**config.mk**
```make
export PLATFORM = asap7
export DESIGN_NAME = lb_uart_tx_flat
export DESIGN_NICKNAME = d
export VERILOG_FILES = /design/src/rtl/lb_uart_tx_if.sv /design/src/rtl/lb_uart_tx.sv /design/src/flat_wrapper.sv
export SDC_FILE = /design/constraint.sdc
export NUM_CORES = 1
export LEC_CHECK = 0
export BUFFER_PORTS_ARGS = -buffer_cell BUFx2_ASAP7_75t_R
export CORE_ASPECT_RATIO = 1.2
export CORE_MARGIN = 1
export CORE_UTILIZATION = 45
export CORNER = BC
export DETAILED_ROUTE_END_ITERATION = 6
export SYNTH_ARGS = -nofsm -noshare
export SYNTH_HDL_FRONTEND = slang
export SYNTH_SLANG_ARGS = --single-unit
```
**constraint.sdc**
```tcl
# times in ps, capacitances in fF
create_clock -name clk -period 270 [get_ports clk]
set_clock_uncertainty 15 [all_clocks]
set_input_delay 13.5 -clock clk [delete_from_list [all_inputs] [get_ports clk]]
set_output_delay 13.5 -clock clk [all_outputs]
set_load 0.5 [all_outputs]
```
**src/rtl/lb_uart_tx_if.sv**
```systemverilog
// Start/busy handshake between the PicoBlaze output-port logic (master)
// and the UART transmitter (slave).
interface lb_uart_tx_if #(
  parameter int DATA_BITS = 8
);
  logic [DATA_BITS-1:0] tx_data;
  logic                 tx_start;
  logic                 tx_busy;
  logic                 tx_done;

  modport master (output tx_data, output tx_start, input tx_busy, input tx_done);
  modport slave  (input tx_data, input tx_start, output tx_busy, output tx_done);
endinterface

```
**src/rtl/lb_uart_tx.sv**
```systemverilog
// lb_uart_tx: serial UART transmitter (8N1 by default) with an internal
// clock-count baud divider. Frame = start, DATA_BITS data bits LSB first,
// optional parity, STOP_BITS stop bits.
// Optional feature: define LB_UART_TX_PARITY_EN to build the PARITY state
// (even parity, or odd when PARITY_ODD=1). Without it DATA goes straight to STOP.
module lb_uart_tx #(
  parameter int CLKS_PER_BIT = 434,
  parameter int DATA_BITS    = 8,
  parameter int STOP_BITS    = 1,
  parameter int PARITY_ODD   = 0
) (
  input  logic          clk,
  input  logic          reset,
  lb_uart_tx_if.slave   bus,
  output logic          tx
);

  localparam int BW = $clog2(CLKS_PER_BIT);
  localparam logic [BW-1:0] BAUD_LAST = BW'(CLKS_PER_BIT - 1);
  localparam logic [2:0]    DATA_LAST = 3'(DATA_BITS - 1);
  localparam logic [2:0]    STOP_LAST = 3'(STOP_BITS - 1);

  localparam logic [2:0] IDLE   = 3'd0;
  localparam logic [2:0] START  = 3'd1;
  localparam logic [2:0] DATA   = 3'd2;
`ifdef LB_UART_TX_PARITY_EN
  localparam logic [2:0] PARITY = 3'd3;
`endif
  localparam logic [2:0] STOP   = 3'd4;

  // Refuse to elaborate with parameters outside their legal ranges.
  if (CLKS_PER_BIT < 2 || CLKS_PER_BIT > 65535 || DATA_BITS < 5 || DATA_BITS > 8 ||
      (STOP_BITS != 1 && STOP_BITS != 2) || PARITY_ODD < 0 || PARITY_ODD > 1) begin : g_bad_params
    $error("lb_uart_tx: parameter out of legal range");
  end

  logic [2:0]           state_reg;
  logic [BW-1:0]        baud_reg;
  logic [2:0]           bit_reg;
  logic [DATA_BITS-1:0] shreg_reg;
  logic                 tx_reg;
  logic                 busy_reg;
  logic                 done_reg;
  logic                 baud_last;
`ifdef LB_UART_TX_PARITY_EN
  // Parity is computed once from the accepted word so the shift register
  // can be consumed freely during the data bits.
  logic                 parity_reg;
`endif

  assign baud_last   = (baud_reg == BAUD_LAST);
  assign tx          = tx_reg;
  assign bus.tx_busy = busy_reg;
  assign bus.tx_done = done_reg;

  // Frame sequencer: tx is loaded with the value of the bit being entered,
  // so the line is a clean register output and changes exactly at bit edges.
  always_ff @(posedge clk or negedge reset) begin
    if (!reset) begin
      state_reg  <= IDLE;
      baud_reg   <= '0;
      bit_reg    <= '0;
      shreg_reg  <= '0;
      tx_reg     <= 1'b1;
      busy_reg   <= 1'b0;
      done_reg   <= 1'b0;
`ifdef LB_UART_TX_PARITY_EN
      parity_reg <= 1'b0;
`endif
    end else begin
      done_reg <= 1'b0;
      case (state_reg)
        IDLE: begin
          if (bus.tx_start) begin
            shreg_reg  <= bus.tx_data;
            baud_reg   <= '0;
            state_reg  <= START;
            tx_reg     <= 1'b0;
            busy_reg   <= 1'b1;
`ifdef LB_UART_TX_PARITY_EN
            parity_reg <= (^bus.tx_data) ^ 1'(PARITY_ODD);
`endif
          end
        end
        START: begin
          if (baud_last) begin
            baud_reg  <= '0;
            bit_reg   <= '0;
            state_reg <= DATA;
            tx_reg    <= shreg_reg[0];
          end else begin
            baud_reg <= baud_reg + 1'b1;
          end
        end
        DATA: begin
          if (baud_last) begin
            baud_reg  <= '0;
            shreg_reg <= shreg_reg >> 1;
            if (bit_reg == DATA_LAST) begin
              bit_reg   <= '0;
`ifdef LB_UART_TX_PARITY_EN
              state_reg <= PARITY;
              tx_reg    <= parity_reg;
`else
              state_reg <= STOP;
              tx_reg    <= 1'b1;
`endif
            end else begin
              bit_reg <= bit_reg + 1'b1;
              tx_reg  <= shreg_reg[1];
            end
          end else begin
            baud_reg <= baud_reg + 1'b1;
          end
        end
`ifdef LB_UART_TX_PARITY_EN
        PARITY: begin
          if (baud_last) begin
            baud_reg  <= '0;
            bit_reg   <= '0;
            state_reg <= STOP;
            tx_reg    <= 1'b1;
          end else begin
            baud_reg <= baud_reg + 1'b1;
          end
        end
`endif
        STOP: begin
          if (baud_last) begin
            baud_reg <= '0;
            if (bit_reg == STOP_LAST) begin
              bit_reg   <= '0;
              state_reg <= IDLE;
              busy_reg  <= 1'b0;
              done_reg  <= 1'b1;
            end else begin
              bit_reg <= bit_reg + 1'b1;
            end
          end else begin
            baud_reg <= baud_reg + 1'b1;
          end
        end
        default: begin
          state_reg <= IDLE;
          tx_reg    <= 1'b1;
          busy_reg  <= 1'b0;
        end
      endcase
    end
  end

endmodule
```
**src/flat_wrapper.sv**
```systemverilog
// flat-port wrapper written by rule: the top's interface ports become plain ports
module lb_uart_tx_flat 
#(
  parameter int CLKS_PER_BIT = 434,
  parameter int DATA_BITS    = 8,
  parameter int STOP_BITS    = 1,
  parameter int PARITY_ODD   = 0
)
  (clk, reset, tx, bus_tx_data, bus_tx_start, bus_tx_busy, bus_tx_done);
  lb_uart_tx_if #(.DATA_BITS(DATA_BITS)) bus_i ();
  input  logic clk;
  input  logic reset;
  output logic tx;
  input wire logic [$bits(bus_i.tx_data)-1:0] bus_tx_data;
  input wire logic [$bits(bus_i.tx_start)-1:0] bus_tx_start;
  output wire logic [$bits(bus_i.tx_busy)-1:0] bus_tx_busy;
  output wire logic [$bits(bus_i.tx_done)-1:0] bus_tx_done;
  assign bus_i.tx_data = bus_tx_data;
  assign bus_i.tx_start = bus_tx_start;
  assign bus_tx_busy = bus_i.tx_busy;
  assign bus_tx_done = bus_i.tx_done;
  lb_uart_tx #(.CLKS_PER_BIT(CLKS_PER_BIT), .DATA_BITS(DATA_BITS), .STOP_BITS(STOP_BITS), .PARITY_ODD(PARITY_ODD)) u_core (.clk(clk), .reset(reset), .bus(bus_i), .tx(tx));
endmodule
```
Yosys cells after proc, flatten, opt, wreduce, memory -nomap -nowiden
Cells that the tools add are included.
- $add $sub $neg: 2
- equal/unequal tests: 11
- reduce and logical (&&, ||, !) cells: 13
- multiplexer cells: 31
- bitwise logic cells: 2
- operators with widths (kind ; number):
    $mux 3 ; 11
    $mux 9 ; 2
    $pmux 9 s2 ; 1
    $mux 8 ; 2
    $pmux 8 s2 ; 1
    $pmux 3 s4 ; 1
    $reduce_and 4->1 ; 3
    $mux 1 ; 10
    $ne 2x1->1 const B ; 5
    $add 9x1->9 const B ; 1
    $eq 9x9->1 const B ; 1
    $pmux 3 s3 ; 1
    $eq 3x3->1 const B ; 2
    $logic_not 3->1 ; 2
    $reduce_and 6->1 ; 1
    $pmux 1 s4 ; 1
    $reduce_bool 2->1 ; 2
    $add 3x1->3 const B ; 1
    $eq 3x1->1 const B ; 1
    $eq 3x2->1 const B ; 1
    $pmux 1 s3 ; 1
    $reduce_and 3->1 ; 1
    $reduce_bool 3->1 ; 1
    $reduce_or 3->1 ; 1
    4 further kinds ; 5
- bits in registers: 26
- logic and storage cells: 66

Logic depth before layout (Yosys ltp)
Gate-level depths: netlist of the first run.
- depth in word-level cells: 4
- mapped depth: 8
- gate-level depth less buffers: 5

Worst setup path after synthesis of the first run
OpenSTA, ideal clock, no wires.
- kind: register to register
- from: register u_core.state_reg[1]
- to: register u_core.baud_reg[8]
- buffers on the path: 2
- data arrival time: 184.3 ps
- clock period less this slack: 213.9 ps
- setup slack: 56.1 ps
- library setup time: 14.6 ps
- stages on the path, launching flop included: 8
- data required time: 240.4 ps
- path through: DFFASRHQNx1 > BUFx6f > NAND2x2 > OA31x2 > BUFx3 > AND5x1 > XNOR2x2 > AND2x2
- word-level cells in the longest chain between the ends: 4
- ends and longest elaborated chain (item ; line ; text):
    start: declaration ; lb_uart_tx.sv:37 ; logic [2:0] state_reg;
    start signal: assignment ; lb_uart_tx.sv:60 ; state_reg <= IDLE;
    start signal: assignment ; lb_uart_tx.sv:77 ; state_reg <= START;
    start signal: assignment ; lb_uart_tx.sv:89 ; state_reg <= DATA;
    $eq 3x1->1, or another cell as far along ; lb_uart_tx.sv:72 ; case (state_reg)
    $reduce_or 3->1 (no line) ; -- ;
    $reduce_bool 2->1 (no line) ; -- ;
    $reduce_and 2->1 (no line) ; -- ;
    end signal: assignment ; lb_uart_tx.sv:92 ; baud_reg <= baud_reg + 1'b1;
    end signal: assignment ; lb_uart_tx.sv:113 ; baud_reg <= baud_reg + 1'b1;
    end signal: assignment ; lb_uart_tx.sv:140 ; baud_reg <= baud_reg + 1'b1;
    end: declaration ; lb_uart_tx.sv:38 ; logic [BW-1:0] baud_reg;
Parallel ways exist; a longest one is shown, timed or not.
A chain may end at the register's enable or synchronous reset.

Final worst setup path of the first run
- from: register u_core.state_reg[2]
- to: register u_core.baud_reg[8]
The elaborated chain is that of the path after synthesis.

==> impl_results.md, run 1 <==
* Row count at 28
* Max reg flops at 9
* Area Growth Syn to Fin at 21.2%
* Reg2Reg Launch Point: u_core.state_reg[2]$_DFFE_PN0P_
* CP Cell Sequence: NAND2x2 > OA31x2 > AND5x1 > XNOR2x2 > AND2x2
* Slowest CP cell: DFFASRHQNx1
* TritonCTS clock tree: done
* DRT Pass-1 Iters at 4
* Avg Inst Size Synth at 0.139 um^2
* Grt total ovfl at 0
* Most frequent cell after synthesis: DFFASRHQNx1
* Post-DP HPWL at 308 um
* Pleak at 15.1 nW
* M4 Resource Use GR at 1.33%
* Crit path required time at 280 ps
* CP peak stage delay at 75 ps
* CORE AREA at 49.4 um^2
* Initial Util at 47.3%
* Minimum clock period at 244 ps
* Routed Wire Length at 428 um
* Clock tree buffer depth at 2
* P per Cell Area at 7300 nW/um^2
* Post-CTS setup buffer count at 0
* Ant. Diodes at 0
* Die Y at 9.89 um
* Die width at 8.58 um
* Max_slew headroom at 72.1%
* Clk slew on worst S/H paths at 33 ps
* CP startpoint: u_core.state_reg[2]$_DFFE_PN0P_
* Total GRT Usage at 6.35%
* Root buf cell: BUFx2
* Number of max-cap violations at 0
* #FFs+latches synth at 26
* List of most frequent post-synthesis cells: 26 x DFFASRHQNx1, 19 x AO21x1, 19 x INVx1, 14 x AND3x1, 13 x NOR2x1
* H-tree depth at 1
* Fmax at 4100 MHz
* Worst hold path class: in -> reg
* # DRC at 0
* Proportion of netlist area held by the largest area contributor at 42.2%
* YS warnings at 1
* Global-route wire length before repair at 714 um
* Post-synth cell types at 32
* Worst-Margin Slew at 89.4 ps
* M3 GRT Util at 13.7%
* Post-synthesis cell count at 168
* Placed Instances at 256
* Routed len/inst at 1.52 um
* Vias at 1705
* Status: finished, final reports clean
* RePlAce Congestion at 0.530
* Critical path's top delay family: simple AND/OR/NAND/NOR gates
* Setup TNS at 0 ps
* Worst path bufs/invs at 0
* RSZ-0062 raised after global routing: no
* Port Buf Inserts at 13
* Vias in the first global route at 1600
* Maximum vdd drop at 0.00197 V
* Slew Viols, Final at 0
* Critical path data arrival time at 254 ps
* Fin crit share at 90.3%
* Total clock sinks at 26
* Setup violators final at 0
* Synth area leaders: DFFASRHQNx1 42%, AO21x1 7.1%, AOI21x1 5.5%
* Final std cells w/o fill at 281
* # IOs at 14
* Final ANT Viol Nets at 0
* Dominant cell type by area after synthesis: DFFASRHQNx1
* Clock latency at the later pin of the worst-skew pair at 38 ps
* Synth Flop Type: DFFASRHQNx1
* Synth async-reset ratio at 100%
* Critical path class: reg -> reg
* Min-delay src: bus_tx_data[7]
* Crit path max fanout at 11
* Cell Area, Synth at 23.4 um^2
* Die Footprint at 84.8 um^2
* Share of cells above drive strength 1 at 31.1%
* Seq/Total Area, Yosys at 42.2%
* Final hold viol count at 0
* M2 global-route usage at 13.8%
* Crit. End Element: register
* Vias per cell at 6.07
* GR peak layer: M2
* Largest net degree at the start of global routing at 27
* Nets at 237
* Initial drt markers at 29
* TritonCTS Buffers at 3
* CP Launch Type: register
==> final cells by class <==
cell class / count / area [um^2]
tap: 56 / 1.63
timing repair buffer: 36 / 2.65
fill: 295 / 21.1
sequential: 26 / 9.86
multi-input combinational: 114 / 11.8
inverter: 19 / 0.831
clock buffer: 4 / 0.394
tie: 26 / 1.14
==> routing by layer <==
metal | part of all wire (%) | wire length, um
M2 | 39 | 169
M4 | 4.9 | 21
M6 | 0 | 0
M5 | 2.3 | 10
M7 | 0 | 0
M3 | 53 | 227
==> kinds of logic (layout without fill, tap and decap cells) <==
kind of cell	after synthesis	after routing	synth area share [%]
and+or+nand+nor	60	60	24.5
xor gates and xnor gates	5	5	3.43
AOI/OAI and AO/OA	48	48	22.0
buffers and inverters	27	59	7.12
adders and majority gates	1	1	0.562
other	1	26	0.187
DFF	26	26	42.2
==> repair_timing <==
item,CTS,global route
endpoints found under the hold margin,37,0
hold buffers,21,0
resized for setup,0,0
==> tightest hold or removal path: stages <==
cell and delay [ps]:
BUFx2 10, BUFx2 12, BUFx2 12, INVx1 5, OR3x1 12, OAI21x1 6
==> metrics by stage <==
step	setup slack, ps	power [mW]	hold WS, ps	instance area [um^2]	utilization, %
floorplan	56.1	0.119	-27.3	24.5	-
global placement	37.1	0.126	14.2	26.4	53.4
detailed placement	35.1	0.127	14.9	26.4	53.4
CTS	30.6	0.207	1.26	28.3	57.3
global route	22.6	0.212	0.794	28.3	57.3
finish	26.3	0.207	1.31	28.3	57.3
==> power breakdown <==
group	switching [mW]	internal [mW]	total, mW
Combinational	0.0130	0.0125	0.0255
Sequential	0.00170	0.103	0.105
Clock	0.0444	0.0320	0.0764
Total	0.0591	0.148	0.207
==> cells in the final DEF, fill, tap and decap left out, drive strengths merged <==
cell type  synthesis  routed
AND2               6       6
AND3              14      14
AND4               5       5
AND5               3       3
AO21              19      19
AO221              1       1
AO32               2       2
AOI21             11      11
BUF                8      40
DFFASRHQN         26      26
INV               19      19
MAJ                1       1
NAND2              5       5
NOR2              13      13
NOR3               1       1
OA21               5       5
OA211              2       2
OA22               1       1
OA31               1       1
OAI21              6       6
OR2                4       4
OR3                6       6
OR4                2       2
OR5                1       1
TIEHI              1      26
XNOR2              4       4
XOR2               1       1
==> path summary, 6_finish.rpt <==
check | end | slack [ps] | depth (start not counted)
max | u_core.baud_reg[8]$_DFFE_PN0P_ | 26 | 5
min | u_core.shreg_reg[7]$_DFFE_PN0P_ | 1 | 6
max reg2reg | u_core.baud_reg[8]$_DFFE_PN0P_ | 26 | 5
min reg2reg | u_core.shreg_reg[7]$_DFFE_PN0P_ | 25 | 1
max in group asynchronous | u_core.tx$_DFFE_PN1P_ | 198 | 4
min in group asynchronous | u_core.bit_reg[1]$_DFFE_PN0P_ | 2 | 4
Power figures use the tool's default switching activity.
==> inputs of run 2 (changes only) <==
SETUP_SLACK_MARGIN = 30.0   (was default)
==> run 2 against run 1 <==
  * Routed wire length rose by 0.47%
  * First-iteration DRC count up 14%
  * Core utilization rose by 1.0 points
  * Critical path type unchanged
  * Critical endpoint is now u_core.shreg_reg[1]$_DFFE_PN0P_
  * Highest routed layer unchanged
==> impl_results.md, run 2 (synthesis gave the netlist of run 1 again) <==
* Status: finished, final reports clean (unchanged)
* Ant. Diodes at 0 (unchanged)
* Final hold viol count at 0 (unchanged)
* CP Cell Sequence: INVx1 > OR4x2 > OR5x1 > NAND2x2 > AOI21x1 (was NAND2x2 > OA31x2 > AND5x1 > XNOR2x2 > AND2x2)
* Nets at 242 (was 237)
* TritonCTS clock tree: done (unchanged)
* Fin crit share at 86.0% (was 90.3%)
* CP startpoint: u_core.baud_reg[2]$_DFFE_PN0P_ (was u_core.state_reg[2]$_DFFE_PN0P_)
* Vias in the first global route at 1600 (unchanged)
* Fmax at 4310 MHz (was 4100 MHz)
* RSZ-0062 raised after global routing: no (unchanged)
* Largest net degree at the start of global routing at 27 (unchanged)
* Die Footprint at 84.8 um^2 (unchanged)
* Clk slew on worst S/H paths at 32 ps (was 33 ps)
* Critical path data arrival time at 252 ps (was 254 ps)
* Number of max-cap violations at 0 (unchanged)
* M2 global-route usage at 13.8% (unchanged)
* Minimum clock period at 232 ps (was 244 ps)
* Worst path bufs/invs at 1 (was 0)
* Total Power at 206 uW (was 207 uW)
* Port Buf Inserts at 13 (unchanged)
* Global-route wire length before repair at 714 um (unchanged)
* # IOs at 14 (unchanged)
* Placed cell area at 26.4 um^2 (unchanged)
* Crit path required time at 289 ps (was 280 ps)
* Commonest cells after routing, fill and taps aside: 37 x BUFx2, 26 x DFFASRHQNx1, 26 x TIEHIx1 (unchanged)
* Vias at 1718 (was 1705)
* Most common cell after layout, fill and taps aside: BUFx2 (unchanged)
* Min-delay src: bus_tx_data[7] (unchanged)
* Area Growth Syn to Fin at 23.3% (was 21.2%)
* Setup violators final at 0 (unchanged)
* Grt total ovfl at 0 (unchanged)
* Maximum vdd drop at 0.00196 V (was 0.00197 V)
* Clock tree buffer depth at 2 (unchanged)
* Total clock sinks at 26 (unchanged)
* Routed Wire Length at 430 um (was 428 um)
* Final std cells w/o fill at 286 (was 281)
* Final ANT Viol Nets at 0 (unchanged)
* Die width at 8.58 um (unchanged)
* Vias per cell at 6.01 (was 6.07)
* CP peak stage delay at 56 ps (was 75 ps)
* M4 Resource Use GR at 1.33% (unchanged)
* Clock latency at the later pin of the worst-skew pair at 38 ps (about the same)
* CP Launch Type: register (unchanged)
* Total GRT Usage at 6.35% (unchanged)
* Core Util, Final at 58.3% (was 57.3%)
* Fill cells at 295 (unchanged)
* # DRC at 0 (unchanged)
* H-tree depth at 1 (unchanged)
* Placed Instances at 256 (unchanged)
* M3 GRT Util at 13.7% (unchanged)
* Initial drt markers at 33 (was 29)
* Die Y at 9.89 um (unchanged)
* Slew Viols, Final at 0 (unchanged)
* Critical path class: reg -> reg (unchanged)
* Share of cells above drive strength 1 at 32.6% (was 31.1%)
* P per Cell Area at 7170 nW/um^2 (was 7300 nW/um^2)
* Max reg flops at 9 (unchanged)
* Row count at 28 (unchanged)
* Setup TNS at 0 ps (unchanged)
* Initial Util at 47.3% (unchanged)
* Worst hold path class: in -> reg (unchanged)
* Root buf cell: BUFx2 (unchanged)
* Max_slew headroom at 72.0% (was 72.1%)
* Reg2Reg Launch Point: u_core.baud_reg[2]$_DFFE_PN0P_ (was u_core.state_reg[2]$_DFFE_PN0P_)
* Slowest CP cell: DFFASRHQNx1 (unchanged)
* Crit path max fanout at 8 (was 11)
* TritonCTS Buffers at 3 (unchanged)
* GR peak layer: M2 (unchanged)
* Post-route cell area at 28.8 um^2 (was 28.3 um^2)
* Routed len/inst at 1.50 um (was 1.52 um)
* CORE AREA at 49.4 um^2 (unchanged)
* Worst-Margin Slew at 89.4 ps (about the same)
* RePlAce Congestion at 0.530 (unchanged)
* Critical path's top delay family: simple AND/OR/NAND/NOR gates (unchanged)
* Post-DP HPWL at 308 um (unchanged)
* DRT Pass-1 Iters at 4 (unchanged)
* Crit. End Element: register (unchanged)
* Pleak at 16.0 nW (was 15.1 nW)
## run 2: path summary, 6_finish.rpt
path | end | slack, ps | cells past startpoint
max | u_core.shreg_reg[1]$_DFFE_PN0P_ | 38 | 5
min | u_core.shreg_reg[7]$_DFFE_PN0P_ | 2 | 6
max reg2reg | u_core.shreg_reg[1]$_DFFE_PN0P_ | 38 | 5
min reg2reg | u_core.shreg_reg[7]$_DFFE_PN0P_ | 25 | 1
max in group asynchronous | u_core.tx$_DFFE_PN1P_ | 197 | 4
min in group asynchronous | u_core.bit_reg[1]$_DFFE_PN0P_ | 3 | 4
## run 2: repair_timing
item / in CTS / in global routing
setup endpoints to repair: 0 / 2
hold buffers: 21 / 0
endpoints found under the hold margin: 37 / 0
setup buffers: 0 / 5
resized for setup: 0 / 0
## run 2: final cells by class
class | count | area, um^2 | share of cell area [%]
tie | 26 | 1.14 | 3.95
inverter | 19 | 0.831 | 2.89
timing repair buffer | 41 | 3.15 | 10.9
sequential | 26 | 9.86 | 34.2
multi-input combinational | 114 | 11.8 | 41.0
clock buffer | 4 | 0.394 | 1.37
tap | 56 | 1.63 | 5.67
## run 2: per-stage QoR
step	hold WS [ps]	setup slack, ps
2_1_floorplan	-27.3	56.1
3_3_place_gp	14.2	37.1
3_5_place_dp	14.9	35.1
4_1_cts	1.26	30.6
5_1_grt	0.794	35.2
6_report	1.62	37.7
## run 2: layer usage
layer | wire length (um) | part of all wire [%]
M6 | 0 | 0
M7 | 0 | 0
M5 | 10 | 2.3
M2 | 169 | 39
M4 | 21 | 4.9
M3 | 228 | 53
## run 2: tightest hold or removal path, cell delays in order
cell and delay, ps:
BUFx2 10, BUFx2 12, BUFx2 12, INVx1 5
OR3x1 12, OAI21x1 6
## run 2: power breakdown
part	internal, mW	total, mW	switching, mW
logic	0.0125	0.0255	0.0130
registers	0.103	0.105	0.00170
clock network	0.0320	0.0760	0.0440
==> inputs of run 3 (changes only) <==
CORE_MARGIN = 0.75   (was 1)
clock period = 240 ps   (was 270 ps; I/O delays follow)
==> run 3 against run 2 <==
  * Non-clock buffer count up 19
  * Largest power group unchanged
  * Setup slack worse by 4.6 ps
  * Design area up 7.4%
  * Sequential power up 12%
  * First-iteration DRC count up 24%
  * Maximum frequency up 12%
  * Core utilization up 2.2 points
  * Register-to-register slack worse by 5 ps
  * Hold slack worse by 0.86 ps
  * Sequential share of layout area down 2.4 points
  * Largest cell class unchanged
  * Clock power up 15%
==> impl_results.md, run 3 (synthesis gave the netlist of run 1 again) <==
* Total GRT Usage at 7.71% (was 6.35%)
* Fin crit share at 86.2% (was 86.0%)
* Grt total ovfl at 0 (unchanged)
* Routed Wire Length at 451 um (was 430 um)
* Critical path's top delay family: simple AND/OR/NAND/NOR gates (unchanged)
* Vias at 1799 (was 1718)
* CORE AREA at 51.2 um^2 (was 49.4 um^2)
* Clock tree buffer depth at 2 (unchanged)
* Die Y at 9.39 um (was 9.89 um)
* Final hold viol count at 0 (unchanged)
* Die width at 8.08 um (was 8.58 um)
* CP Launch Type: register (unchanged)
* Setup TNS at 0 ps (unchanged)
* Pleak at 19.1 nW (was 16.0 nW)
* Number of max-cap violations at 0 (unchanged)
* Total clock sinks at 26 (unchanged)
* Slew Viols, Final at 0 (unchanged)
* Setup violators final at 0 (unchanged)
* Port Buf Inserts at 13 (unchanged)
* Multi-input gate area at 12.0 um^2 (was 11.8 um^2)
* Post-DP HPWL at 324 um (was 308 um)
* Routed len/inst at 1.47 um (was 1.50 um)
* Initial Util at 45.7% (was 47.3%)
* Worst hold path class: in -> async (was in -> reg)
* CP peak stage delay at 54 ps (was 56 ps)
* FF-to-FF setup slack at 33 ps (was 38 ps)
* Vias per cell at 5.86 (was 6.01)
* Clk slew on worst S/H paths at 33 ps (was 32 ps)
* M2 global-route usage at 16.0% (was 13.8%)
* Slowest CP cell: DFFASRHQNx1 (unchanged)
* Crit path required time at 260 ps (was 289 ps)
* Ant. Diodes at 0 (unchanged)
* RePlAce Congestion at 0.543 (was 0.530)
* RSZ-0062 raised after global routing: yes (was no)
* Share of cells above drive strength 1 at 40.2% (was 32.6%)
* Crit path max fanout at 8 (unchanged)
* Largest net degree at the start of global routing at 27 (unchanged)
* # DRC at 0 (unchanged)
* Capture point of the worst path: u_core.shreg_reg[0]$_DFFE_PN0P_ (was u_core.shreg_reg[1]$_DFFE_PN0P_)
* Worst path bufs/invs at 1 (unchanged)
* CP Cell Sequence: INVx1 > OR4x2 > OR5x2 > NAND2x2 > AOI21x1 (was INVx1 > OR4x2 > OR5x1 > NAND2x2 > AOI21x1)
* Fill cells at 296 (was 295)
* Core Util, Final at 60.4% (was 58.3%)
* FF/Latch Area at 9.86 um^2 (unchanged)
* H-tree depth at 1 (unchanged)
* Commonest cells after routing, fill and taps aside: 38 x BUFx2, 26 x DFFASRHQNx1, 26 x TIEHIx1 (was 37 x BUFx2, 26 x DFFASRHQNx1, 26 x TIEHIx1)
* Worst-Margin Slew at 85.6 ps (was 89.4 ps)
* Row count at 29 (was 28)
* # IOs at 14 (unchanged)
* Max reg flops at 9 (unchanged)
* Nets at 261 (was 242)
* Minimum clock period at 207 ps (was 232 ps)
* Max_slew headroom at 73.3% (was 72.0%)
* Status: finished, final reports clean (unchanged)
* Clock latency at the later pin of the worst-skew pair at 38 ps (about the same)
* TritonCTS clock tree: done (unchanged)
* DRT Pass-1 Iters at 2 (was 4)
* Crit. End Element: register (unchanged)
* GR peak layer: M3 (was M2)
* Fmax at 4830 MHz (was 4310 MHz)
* CP startpoint: u_core.baud_reg[2]$_DFFE_PN0P_ (unchanged)
* M3 GRT Util at 17.6% (was 13.7%)
* M4 Resource Use GR at 1.30% (was 1.33%)
* Critical path data arrival time at 227 ps (was 252 ps)
* Final ANT Viol Nets at 0 (unchanged)
* Critical path class: reg -> reg (unchanged)
* Initial drt markers at 41 (was 33)
* Most common cell after layout, fill and taps aside: BUFx2 (unchanged)
* Stages on worst setup path at 5 (unchanged)
* P per Cell Area at 7570 nW/um^2 (was 7170 nW/um^2)
* Area Growth Syn to Fin at 32.4% (was 23.3%)
* Root buf cell: BUFx2 (unchanged)
* Reg-to-Reg End: u_core.shreg_reg[0]$_DFFE_PN0P_ (was u_core.shreg_reg[1]$_DFFE_PN0P_)
* Reg2Reg Depth at 5 (unchanged)
* TritonCTS Buffers at 3 (unchanged)
* Maximum vdd drop at 0.00200 V (was 0.00196 V)
* Vias in the first global route at 1778 (was 1600)
* Reg2Reg Launch Point: u_core.baud_reg[2]$_DFFE_PN0P_ (unchanged)
* Die Footprint at 75.8 um^2 (was 84.8 um^2)
* Global-route wire length before repair at 756 um (was 714 um)
[run 3: worst reg2reg max path, stage delays in order (launching register included)]
cell and delay, ps:
DFFASRHQNx1 54, INVx1 11, OR4x2 33, OR5x2 51
NAND2x2 30, AOI21x1 12
[run 3: final cells by class]
type | instances | share of cell area, %
multi-input combinational | 114 | 38.9
sequential | 26 | 31.9
timing repair buffer | 60 | 16.1
tap | 58 | 5.47
tie | 26 | 3.68
inverter | 19 | 2.73
clock buffer | 4 | 1.27
[run 3: layer usage]
layer / part of all wire, % / vias to the layer above / routed length (um)
M7: 0 / - / 0
M6: 0 / 0 / 0
M5: 1.8 / 0 / 8
M4: 4.2 / 11 / 19
M2: 38 / 1002 / 173
M3: 55 / 69 / 249
M1: - / 717 / -
[run 3: how the worst min path moves through the flow]
stage	from	end	cells past startpoint
floorplan	reset	u_core.tx$_DFFE_PN1P_	0
global route	bus_tx_data[4]	u_core.shreg_reg[4]$_DFFE_PN0P_	6
finish	reset	u_core.baud_reg[5]$_DFFE_PN0P_	4
global placement	reset	u_core.baud_reg[5]$_DFFE_PN0P_	1
detailed placement	reset	u_core.baud_reg[5]$_DFFE_PN0P_	1
CTS	bus_tx_data[3]	u_core.shreg_reg[3]$_DFFE_PN0P_	6
[run 3: stage by stage]
step,hold slack (ps),worst slack [ps],power (mW),area [um^2],cells
floorplan,-28.8,34.4,0.134,24.7,193
global placement,12.6,25.0,0.142,27.4,267
detailed placement,13.1,24.3,0.142,27.4,267
CTS,2.39,28.2,0.234,30.0,298
global route,0.775,29.6,0.243,30.9,307
finish,0.769,33.2,0.234,30.9,307
[run 3: power by group]
group          internal, mW  switching, mW
clock network        0.0360         0.0511
logic                0.0144         0.0146
registers             0.116        0.00191
total                 0.166         0.0676
[run 3: what timing repair did]
action / CTS / global route
hold endpoints to repair: 36 / 0
setup buffers: 5 / 9
resized for setup: 5 / 4
setup endpoints to repair: 14 / 14
hold buffers: 22 / 0
pin swaps: 5 / 7
